--- config.mk ---
export PLATFORM = asap7
export DESIGN_NAME = mux_read_inst_cache_flat
export DESIGN_NICKNAME = d
export VERILOG_FILES = /design/src/rtl/mux_read_inst_cache_if.sv /design/src/rtl/mux_read_inst_cache.sv /design/src/flat_wrapper.sv
export SDC_FILE = /design/constraint.sdc
export NUM_CORES = 1
export LEC_CHECK = 0
export CAP_MARGIN = 10
export CORE_AREA = 3 3 9.9 13.5
export CORNER = TC
export DETAILED_ROUTE_END_ITERATION = 10
export DIE_AREA = 0 0 12.9 16.5
export DONT_BUFFER_PORTS = 1
export HOLD_SLACK_MARGIN = 3.0
export PLACE_DENSITY = 0.76
export SYNTH_ARGS = -nofsm -noshare
export SYNTH_HDL_FRONTEND = slang
export SYNTH_SLANG_ARGS = --single-unit
--- constraint.sdc ---
# times in ps, capacitances in fF
create_clock -name clock -period 240 [get_ports clock]
set_clock_uncertainty 10 [all_clocks]
set_input_delay 60 -clock clock [delete_from_list [all_inputs] [get_ports clock]]
set_output_delay 60 -clock clock [all_outputs]
set_load 10 [all_outputs]
--- src/rtl/mux_read_inst_cache_if.sv ---
// Read-path bundle between the I-cache data array and the word mux.
// Master drives block words and offset; slave returns the selected word.
interface mux_read_inst_cache_if #(
  parameter int WORD_WIDTH = 32
);
  logic                  read;
  logic [WORD_WIDTH-1:0] word0;
  logic [WORD_WIDTH-1:0] word1;
  logic [WORD_WIDTH-1:0] word2;
  logic [WORD_WIDTH-1:0] word3;
  logic [1:0]            offset;
  logic [WORD_WIDTH-1:0] read_inst;
  logic [WORD_WIDTH-1:0] hold_word;
  logic                  read_valid;

  modport master (
    output read,
    output word0,
    output word1,
    output word2,
    output word3,
    output offset,
    input  read_inst,
    input  hold_word,
    input  read_valid
  );

  modport slave (
    input  read,
    input  word0,
    input  word1,
    input  word2,
    input  word3,
    input  offset,
    output read_inst,
    output hold_word,
    output read_valid
  );
endinterface

--- src/rtl/mux_read_inst_cache.sv ---
// I-cache read word select: picks one of four block words by offset,
// holds the last delivered word while read is low.
module mux_read_inst_cache #(
  parameter int WORD_WIDTH = 32
) (
  input logic                  clock,
  input logic                  reset,
  mux_read_inst_cache_if.slave bus
);

  logic [WORD_WIDTH-1:0] sel;
  logic [WORD_WIDTH-1:0] hold_word_d;
  logic [WORD_WIDTH-1:0] hold_word_q;
  logic                  read_valid_d;
  logic                  read_valid_q;

  // Only the selected word reaches sel, so X on other words never leaks.
  always_comb begin
    sel = bus.word0;
    unique case (1'b1)
      (bus.offset == 2'd0): sel = bus.word0;
      (bus.offset == 2'd1): sel = bus.word1;
      (bus.offset == 2'd2): sel = bus.word2;
      (bus.offset == 2'd3): sel = bus.word3;
      default:              sel = bus.word0;
    endcase
  end

  always_comb begin
    hold_word_d  = hold_word_q;
    read_valid_d = bus.read;
    if (bus.read) begin
      hold_word_d = sel;
    end
  end

  always_ff @(posedge clock or negedge reset) begin
    if (!reset) begin
      hold_word_q  <= '0;
      read_valid_q <= 1'b0;
    end else begin
      hold_word_q  <= hold_word_d;
      read_valid_q <= read_valid_d;
    end
  end

  assign bus.read_inst  = bus.read ? sel : hold_word_q;
  assign bus.hold_word  = hold_word_q;
  assign bus.read_valid = read_valid_q;

endmodule

--- src/flat_wrapper.sv ---
// flat-port wrapper written by rule: the top's interface ports become plain ports
module mux_read_inst_cache_flat 
#(
  parameter int WORD_WIDTH = 32
)
  (clock, reset, bus_read, bus_word0, bus_word1, bus_word2, bus_word3, bus_offset, bus_read_inst, bus_hold_word, bus_read_valid);
  mux_read_inst_cache_if #(.WORD_WIDTH(WORD_WIDTH)) bus_i ();
  input logic clock;
  input logic reset;
  input wire logic [$bits(bus_i.read)-1:0] bus_read;
  input wire logic [$bits(bus_i.word0)-1:0] bus_word0;
  input wire logic [$bits(bus_i.word1)-1:0] bus_word1;
  input wire logic [$bits(bus_i.word2)-1:0] bus_word2;
  input wire logic [$bits(bus_i.word3)-1:0] bus_word3;
  input wire logic [$bits(bus_i.offset)-1:0] bus_offset;
  output wire logic [$bits(bus_i.read_inst)-1:0] bus_read_inst;
  output wire logic [$bits(bus_i.hold_word)-1:0] bus_hold_word;
  output wire logic [$bits(bus_i.read_valid)-1:0] bus_read_valid;
  assign bus_i.read = bus_read;
  assign bus_i.word0 = bus_word0;
  assign bus_i.word1 = bus_word1;
  assign bus_i.word2 = bus_word2;
  assign bus_i.word3 = bus_word3;
  assign bus_i.offset = bus_offset;
  assign bus_read_inst = bus_i.read_inst;
  assign bus_hold_word = bus_i.hold_word;
  assign bus_read_valid = bus_i.read_valid;
  mux_read_inst_cache #(.WORD_WIDTH(WORD_WIDTH)) u_core (.clock(clock), .reset(reset), .bus(bus_i));
endmodule
==> impl_metrics.tcl, run 1 <==
set metrics [dict create \
    status "finished with violations" \
    violations "setup timing" \
    clkPwrFrac_pct 16.3 \
    grt_pass1_wl_um 1950 \
    internal_power_uw 273 \
    yosysWarnings 1 \
    tightest_slew_ps 152 \
    cts_buffer_depth 2 \
    postLayoutCellArea_sq_um 44.8 \
    power_switching_uw 297 \
    numPlacedInstances 392 \
    cts.sinks 33 \
    synth_area_leaders "DFFASRHQNx1, AO211x2, OR3x1" \
    period_needed_ps 276 \
    track_usage_pct 7.81 \
    via_per_inst 7.31 \
    netlist.area_leader.share_pct 32.0 \
    vias 2976 \
    first_pass_iters 4 \
    seq_area_frac_synth_pct 32.0 \
    worst_setup_path_end_kind "primary output" \
    worstSetupPathType "in2out" \
    grt_pass1_vias 3143 \
    die_w_um 12.9 \
    max_freq_ghz 3.63 \
    start_util_pct 55.5 \
    slew_viol_final 0 \
    synth_cell_types 19 \
    synth_largest_area_cell "DFFASRHQNx1" \
    die_h_um 16.5 \
    insertion_delay_ps 52 \
    critPathMaxFanout 32 \
    cts_tree "done" \
    synth-seq-cells 33 \
    syn_area_sq_um 39.1 \
    cp.arrival_ps 206 \
    pwr-share-comb_pct 51.5 \
    wire_per_inst_um 3.54 \
    synthToLayoutAreaGrowth_pct 14.6 \
    clockRootBuffer "BUFx2" \
    drt-initial-drc-count 75 \
    ios 198 \
    max-vdd-ir-drop_v 0.00372 \
    n_antenna_cell 0 \
    drv_cap 0 \
    wl_um 1440 \
    nNetsFinal 464 \
    syn_inst 288 \
    gp_congestion 0.571 \
    grt_overflow 0 \
    grt_setup_unrepaired "true" \
    drive_above_1_share_pct 46.2 \
    finalHoldViolations 0 \
    h-tree-depth 2 \
    io_buffers 0 \
    power.leakage_nw 32.0 \
    relSlewSlack_pct 52.4 \
    place_area_sq_um 43.1 \
    setup_ws_ps -35.6 \
    fin_crit_sh_pct 115 \
    numCtsBuffers 5 \
    worstPathRequired_ps 170 \
    fin_cells 407 \
    worst_hold_path_type "in2reg" \
    ant_nets 0 \
    hpwl_um 1240 \
    route.detailed.drc 0 \
    core-area_sq_um 70.4 \
    place_ws_ps -29.6 \
    tns_ps -1116 \
    grt_max_degree 36 \
    power.density_nw_per_um2 12700 \
    clk_pin_slew_worst_paths_ps 30 \
    syn_area_per_cell_sq_um 0.136 \
    setup_viol 49 \
    fillers 382 \
    p_sw_share_pct 52.1 \
    num_rows 38 \
    start_kind "input pin" \
    seqPwrFrac_pct 32.1 \
    die_area_sq_um 213 \
]
[cell type report]
cell class                 instances  area, sq um  share of cell area [%]
sequential                        33         12.5                    27.9
clock buffer                       7        0.612                    1.37
tap                               76         2.22                    4.95
tie                               33         1.44                    3.22
multi-input combinational        194         22.7                    50.7
inverter                          35         2.01                    4.49
timing repair buffer              29         3.31                    7.39
[kinds of logic (layout without fill, tap and decap cells)]
family | count (synthesis) | count (layout) | synth area share (%)
flip-flops | 33 | 33 | 32.0
AND/OR/NAND/NOR | 160 | 160 | 38.6
buffers and inverters | 60 | 71 | 9.89
AO/OA/AOI/OAI | 34 | 34 | 19.4
other | 1 | 33 | 0.112
[power by group through the flow]
stage	logic [mW]	registers (mW)	clock network, mW
2_1_floorplan	0.266	0.184	0
3_3_place_gp	0.282	0.186	0
3_5_place_dp	0.283	0.187	0
4_1_cts	0.292	0.182	0.0953
5_1_grt	0.303	0.185	0.0986
6_report	0.294	0.183	0.0931
[worst max-delay path, stage by stage]
cell	delay, ps
INVx2	11
BUFx10	30
OR3x1	24
AND4x2	60
[state kept, by name, summed over array words and instances, names as in the netlist]
register	flops
u_core.bus.read_valid	1
u_core.bus.hold_word	32
[synth_stat cells]
cell type,instances
TIEHIx1,1
INVx1,33
INVx2,2
AO21x1,1
NAND2x1,32
BUFx3,4
BUFx6f,4
BUFx5,3
AND2x2,32
OA211x2,1
AO211x2,31
AND4x1,2
OR3x1,62
NAND2x2,2
BUFx2,14
AND4x2,29
OR2x6,1
OA33x2,1
DFFASRHQNx1,33
[placed cells by master, fill, tap and decap left out]
cell type    instances
OR2x6                1
AND2x2              32
OR3x1               62
OA211x2              1
INVx5                4
TIEHIx1             33
INVx2               12
BUFx3               13
INVx3                1
AND4x2              31
INVx1               17
BUFx6f              12
INVx4                1
AO211x2             31
AO21x1               1
NAND2x2              2
OA33x2               1
NAND2x1             32
BUFx8                1
BUFx2                9
BUFx10               1
DFFASRHQNx1         33
[final timing paths]
kind / endpoint / depth (start not counted) / slack (ps) / from
setup / recovery: bus_read_inst[26] / 4 / -36 / bus_read
hold / removal: u_core.bus.read_valid / 2 / 12 / bus_read
setup reg to reg: u_core.bus.hold_word[3] / 2 / 60 / u_core.bus.hold_word[3]
hold reg to reg: u_core.bus.hold_word[25] / 2 / 79 / u_core.bus.hold_word[25]
max in group asynchronous: u_core.bus.hold_word[6] / 1 / 167 / reset
min in group asynchronous: u_core.bus.hold_word[14] / 1 / 18 / reset
[per-stage QoR]
stage | util [%] | hold slack, ps | power [mW]
floorplan | - | 28.8 | 0.450
global placement | 61.2 | 29.9 | 0.468
detailed placement | 61.2 | 29.9 | 0.470
CTS | 63.0 | 9.47 | 0.570
global route | 63.7 | 8.03 | 0.586
finish | 63.7 | 12.2 | 0.570
[timing repair]
item / CTS / global route
hold buffers: 3 / 0
pin swaps: 5 / 7
endpoints found under the hold margin: 34 / 0
setup buffers: 3 / 2
resized for setup: 9 / 22
setup endpoints to repair: 64 / 63
[per-layer routing]
| metal | GRT usage [%] | wire length [um] |
|---|---|---|
| M2 | 9.76 | 307 |
| M3 | 12.8 | 534 |
| M4 | 8.75 | 313 |
| M5 | 8.59 | 284 |
| M6 | 0 | 0 |
| M7 | 0 | 0 |
Note: power is estimated with default switching activity, not from simulation.
==> inputs of run 2 (changes only) <==
==> constraint.sdc (replaced) <==
# times in ps, capacitances in fF
create_clock -name clock -period 250 [get_ports clock]
set_clock_uncertainty 10 [all_clocks]
set_input_delay 62.5 -clock clock [delete_from_list [all_inputs] [get_ports clock]]
set_output_delay 62.5 -clock clock [all_outputs]
set_load 10 [all_outputs]
==> impl_metrics.tcl, run 2 (synthesized netlist as in run 1, its figures left out) <==
set metrics [dict create \
    status "finished with violations" \
    violations "setup timing" \
    tightest_slew_ps 151 \
    max-vdd-ir-drop_v 0.00254 \
    total_power_uw 544 \
    vias 3054 \
    grt_setup_unrepaired "true" \
    via_per_inst 7.39 \
    wire_per_inst_um 3.53 \
    fillers 364 \
    gp_congestion 0.569 \
    final_common_cell "OR3x1" \
    power.leakage_nw 32.3 \
    grt_pass1_wl_um 1930 \
    insertion_delay_ps 51 \
    ant_nets 0 \
    worst_hold_path_type "in2reg" \
    setup_viol 35 \
    grt_pass1_vias 3035 \
    cp.arrival_ps 215 \
    die_area_sq_um 213 \
    core-area_sq_um 70.4 \
    drt-initial-drc-count 83 \
    h-tree-depth 2 \
    first_pass_iters 4 \
    die_h_um 16.5 \
    numCtsBuffers 5 \
    setup_ws_ps -37.3 \
    wl_um 1460 \
    wl_m4_um 320 \
    synthToLayoutAreaGrowth_pct 15.5 \
    worstSetupPathType "in2out" \
    num_rows 38 \
    wl_m2_um 306 \
    nNetsFinal 469 \
    start_kind "input pin" \
    period_needed_ps 287 \
    grt_overflow 0 \
    finalHoldViolations 0 \
    drv_cap 0 \
    route.m3.wl_um 556 \
    drive_above_1_share_pct 47.2 \
    start_util_pct 55.5 \
    clockRootBuffer "BUFx2" \
    grt_max_degree 36 \
    slew_viol_final 0 \
    cts_tree "done" \
    cts.sinks 33 \
    route.detailed.drc 0 \
    power.density_nw_per_um2 12100 \
    postLayoutCellArea_sq_um 45.1 \
    largest_register_ffs 32 \
    layout_common_cells "OR3x1, DFFASRHQNx1, TIEHIx1, AND2x2, NAND2x1" \
    relSlewSlack_pct 53.0 \
    max_freq_ghz 3.48 \
    hpwl_um 1250 \
    io_buffers 0 \
    worstPathRequired_ps 178 \
    place_area_sq_um 43.0 \
    critPathMaxFanout 32 \
    worst_setup_path_end_kind "primary output" \
    clk_pin_slew_worst_paths_ps 31 \
    ios 198 \
    die_w_um 12.9 \
    n_antenna_cell 0 \
    cts_buffer_depth 2 \
    track_usage_pct 7.80 \
    fin_crit_sh_pct 115 \
]
## run 2: cell types whose count changed in the layout (fill, tap and decap cells not counted), sizes merged
cell,delta
BUF,+6
## run 2: report_power, final
group | leakage (nW) | switching (mW) | internal [mW] | total, mW
Clock | 0.546 | 0.0512 | 0.0320 | 0.0832
Sequential | 6.18 | 0.0159 | 0.160 | 0.176
Combinational | 25.5 | 0.218 | 0.0673 | 0.285
## run 2: worst max-delay path, cell delays in order
cell and delay, ps:
INVx3 8, BUFx10 27, NAND2x1 29, AND4x2 63
## run 2: path summary, 6_finish.rpt
path / start / endpoint / cells after the start / slack, ps
worst max-delay path: bus_read / bus_read_inst[29] / 4 / -37
worst min-delay path: bus_read / u_core.bus.read_valid / 2 / 14
worst max register to register: u_core.bus.hold_word[10] / u_core.bus.hold_word[10] / 2 / 70
worst min register to register: u_core.bus.hold_word[31] / u_core.bus.hold_word[31] / 2 / 77
max in group asynchronous: reset / u_core.bus.hold_word[1] / 1 / 173
min in group asynchronous: reset / u_core.bus.hold_word[22] / 1 / 23
## run 2: area by class of cell
| cell class | instances | area (sq um) | share of cell area [%] |
|---|---|---|---|
| flip-flops and latches | 33 | 12.5 | 27.7 |
| inverters | 35 | 1.92 | 4.26 |
| multi-input cells | 194 | 22.7 | 50.3 |
| repair buffers | 34 | 3.76 | 8.34 |
| clock buffers | 8 | 0.583 | 1.29 |
| well taps | 76 | 2.22 | 4.91 |
| tie cells | 33 | 1.44 | 3.20 |
## run 2: stage by stage
stage	TNS, ps	cells	util (%)	setup WS [ps]	hold slack, ps
2_1_floorplan	-784	320	-	-25.4	31.3
3_3_place_gp	-723	391	61.1	-24.9	32.4
3_5_place_dp	-751	391	61.1	-26.6	32.4
4_1_cts	-815	407	63.0	-26.5	12.6
5_1_grt	-1125	413	64.1	-33.7	9.04
6_report	-835	413	64.1	-37.3	14.3
## run 2: timing repair
item | 4_1_cts | 5_1_grt
resized for setup | 8 | 18
cloned | 1 | 0
pin swaps | 8 | 15
hold endpoints to repair | 34 | 0
setup endpoints to repair | 54 | 60
setup buffers | 4 | 6
hold buffers | 3 | 0
## run 2: layer usage
layer	track usage (%)	up-vias
M2	9.88	1514
M4	8.71	137
M6	0	0
M1	-	1058
M7	0	-
M3	13.0	343
M5	8.16	2
==> inputs of run 3 (changes only) <==
--- a/config.mk
+++ b/config.mk
@@ -6,13 +6,14 @@
 export NUM_CORES = 1
 export LEC_CHECK = 0
 export CAP_MARGIN = 10
-export CORE_AREA = 3 3 9.9 13.5
+export CORE_AREA = 3 3 11 12
 export CORNER = TC
 export DETAILED_ROUTE_END_ITERATION = 10
-export DIE_AREA = 0 0 12.9 16.5
+export DIE_AREA = 0 0 14 15
 export DONT_BUFFER_PORTS = 1
+export GPL_TIMING_DRIVEN = 0
 export HOLD_SLACK_MARGIN = 3.0
-export PLACE_DENSITY = 0.76
+export PLACE_DENSITY = 0.77
 export SYNTH_ARGS = -nofsm -noshare
 export SYNTH_HDL_FRONTEND = slang
 export SYNTH_SLANG_ARGS = --single-unit
==> impl_metrics.tcl, run 3 (synthesized netlist as in run 1, its figures left out) <==
set metrics [dict create \
    status "finished with violations" \
    violations "setup timing" \
    gp_congestion 0.544 \
    cp.arrival_ps 218 \
    cts.sinks 33 \
    num_rows 32 \
    slew_viol_final 0 \
    layout_common_cells "OR3x1, INVx2, DFFASRHQNx1, TIEHIx1" \
    ios 198 \
    grt_setup_unrepaired "true" \
    core-area_sq_um 68.6 \
    reg2reg_depth 2 \
    clockRootBuffer "BUFx2" \
    period_needed_ps 290 \
    grt_pass1_wl_um 1960 \
    cpLargestDelayFamily "simple AND/OR/NAND/NOR gates" \
    crit_cells 5 \
    use_m4_pct 8.18 \
    relSlewSlack_pct 51.8 \
    ant_nets 0 \
    place_area_sq_um 42.5 \
    grtUsagem3_pct 11.8 \
    tightest_slew_ps 154 \
    fin_crit_sh_pct 116 \
    fin_cells 399 \
    critPathMaxFanout 10 \
    max-vdd-ir-drop_v 0.00290 \
    worstPathRequired_ps 178 \
    hold_depth 2 \
    hpwl_um 1220 \
    nNetsFinal 467 \
    first_pass_iters 4 \
    die_area_sq_um 210 \
    drt-initial-drc-count 69 \
    clk_pin_slew_worst_paths_ps 32 \
    finalHoldViolations 0 \
    numCtsBuffers 5 \
    track_usage_pct 7.81 \
    setup_ws_ps -40.3 \
    p_sw_share_pct 50.6 \
    grt_overflow 0 \
    h-tree-depth 2 \
    setup_viol 32 \
    largest_register_ffs 32 \
    fillers 386 \
    drv_cap 0 \
    tns_ps -1103 \
    power_switching_uw 292 \
    route.detailed.drc 0 \
    postLayoutCellArea_sq_um 44.7 \
    die_h_um 15 \
    wire_per_inst_um 3.60 \
    vias 2976 \
    finish.utilization_pct 65.2 \
    cp_slowest_cell "AND4x2" \
    cts_buffer_depth 2 \
    power.density_nw_per_um2 12900 \
    drive_above_1_share_pct 51.6 \
    wl_um 1440 \
    worst_setup_path_end_kind "primary output" \
    critPathMaxStageDelay_ps 60 \
    pwr-share-comb_pct 48.6 \
    total_power_uw 576 \
    cts_tree "done" \
    start_util_pct 57.0 \
    crit_buf_inv 2 \
    grt_use_m2_pct 11.5 \
    synthToLayoutAreaGrowth_pct 14.5 \
    worst_hold_path_type "in2reg" \
    grt_pass1_vias 3041 \
    max_freq_ghz 3.44 \
    power.leakage_nw 32.1 \
    final_common_cell "OR3x1" \
    internal_power_uw 285 \
    worstPathCellList "BUFx12f > NAND2x2 > BUFx6f > AO211x2 > AND4x2" \
    insertion_delay_ps 51 \
    worstSetupPathType "in2out" \
    numPlacedInstances 384 \
    grt_max_degree 34 \
    place_ws_ps -38.8 \
    clkPwrFrac_pct 20.4 \
    io_buffers 0 \
    die_w_um 14 \
    n_antenna_cell 0 \
    start_kind "input pin" \
    busiest_layer "M3" \
    via_per_inst 7.46 \
    holdWs_ps 15.3 \
    seqPwrFrac_pct 31.0 \
]
==> run 3: area by class of cell <==
class,instances,area (sq um),share of cell area (%)
Multi-Input combinational cell,194,22.7,50.7
Inverter,35,2.03,4.53
Tie cell,33,1.44,3.23
Clock buffer,8,0.919,2.05
Buffer,25,2.54,5.67
Sequential cell,33,12.5,28.0
Timing Repair Buffer,7,0.744,1.66
Tap cell,64,1.87,4.17
==> run 3: what timing repair did <==
action                     4_1_cts  5_1_grt
setup endpoints to repair       51       45
hold endpoints to repair        34        0
cloned                           1        0
hold buffers                     3        0
setup buffers                    3        0
gates resized for setup         27       14
pin swaps                        9        5
==> run 3: routing by layer <==
layer	routed length, um	vias to the layer above
M1	-	1054
M2	348	1474
M3	492	308
M4	329	136
M5	265	2
M6	0	2
M7	0	-
==> run 3: worst paths after layout <==
| path | from | to | slack, ps |
|---|---|---|---|
| worst max-delay path | bus_offset[0] | bus_read_inst[21] | -40 |
| worst min-delay path | bus_read | u_core.bus.read_valid | 15 |
| worst max register to register | u_core.bus.hold_word[21] | u_core.bus.hold_word[21] | 67 |
| worst min register to register | u_core.bus.hold_word[12] | u_core.bus.hold_word[12] | 82 |
| max in group asynchronous | reset | u_core.bus.hold_word[14] | 174 |
| min in group asynchronous | reset | u_core.bus.hold_word[27] | 20 |
==> run 3: power by group through the flow <==
stage / Clock, mW / Combinational [mW] / Sequential, mW
floorplan: 0 / 0.255 / 0.177
global placement: 0 / 0.274 / 0.178
detailed placement: 0 / 0.275 / 0.179
CTS: 0.119 / 0.282 / 0.177
global route: 0.122 / 0.288 / 0.180
finish: 0.118 / 0.280 / 0.179
==> run 3: worst reg2reg max path, stage by stage, from the launching register on <==
cell and delay [ps]:
DFFASRHQNx1 72, NAND2x1 18, AND4x2 62
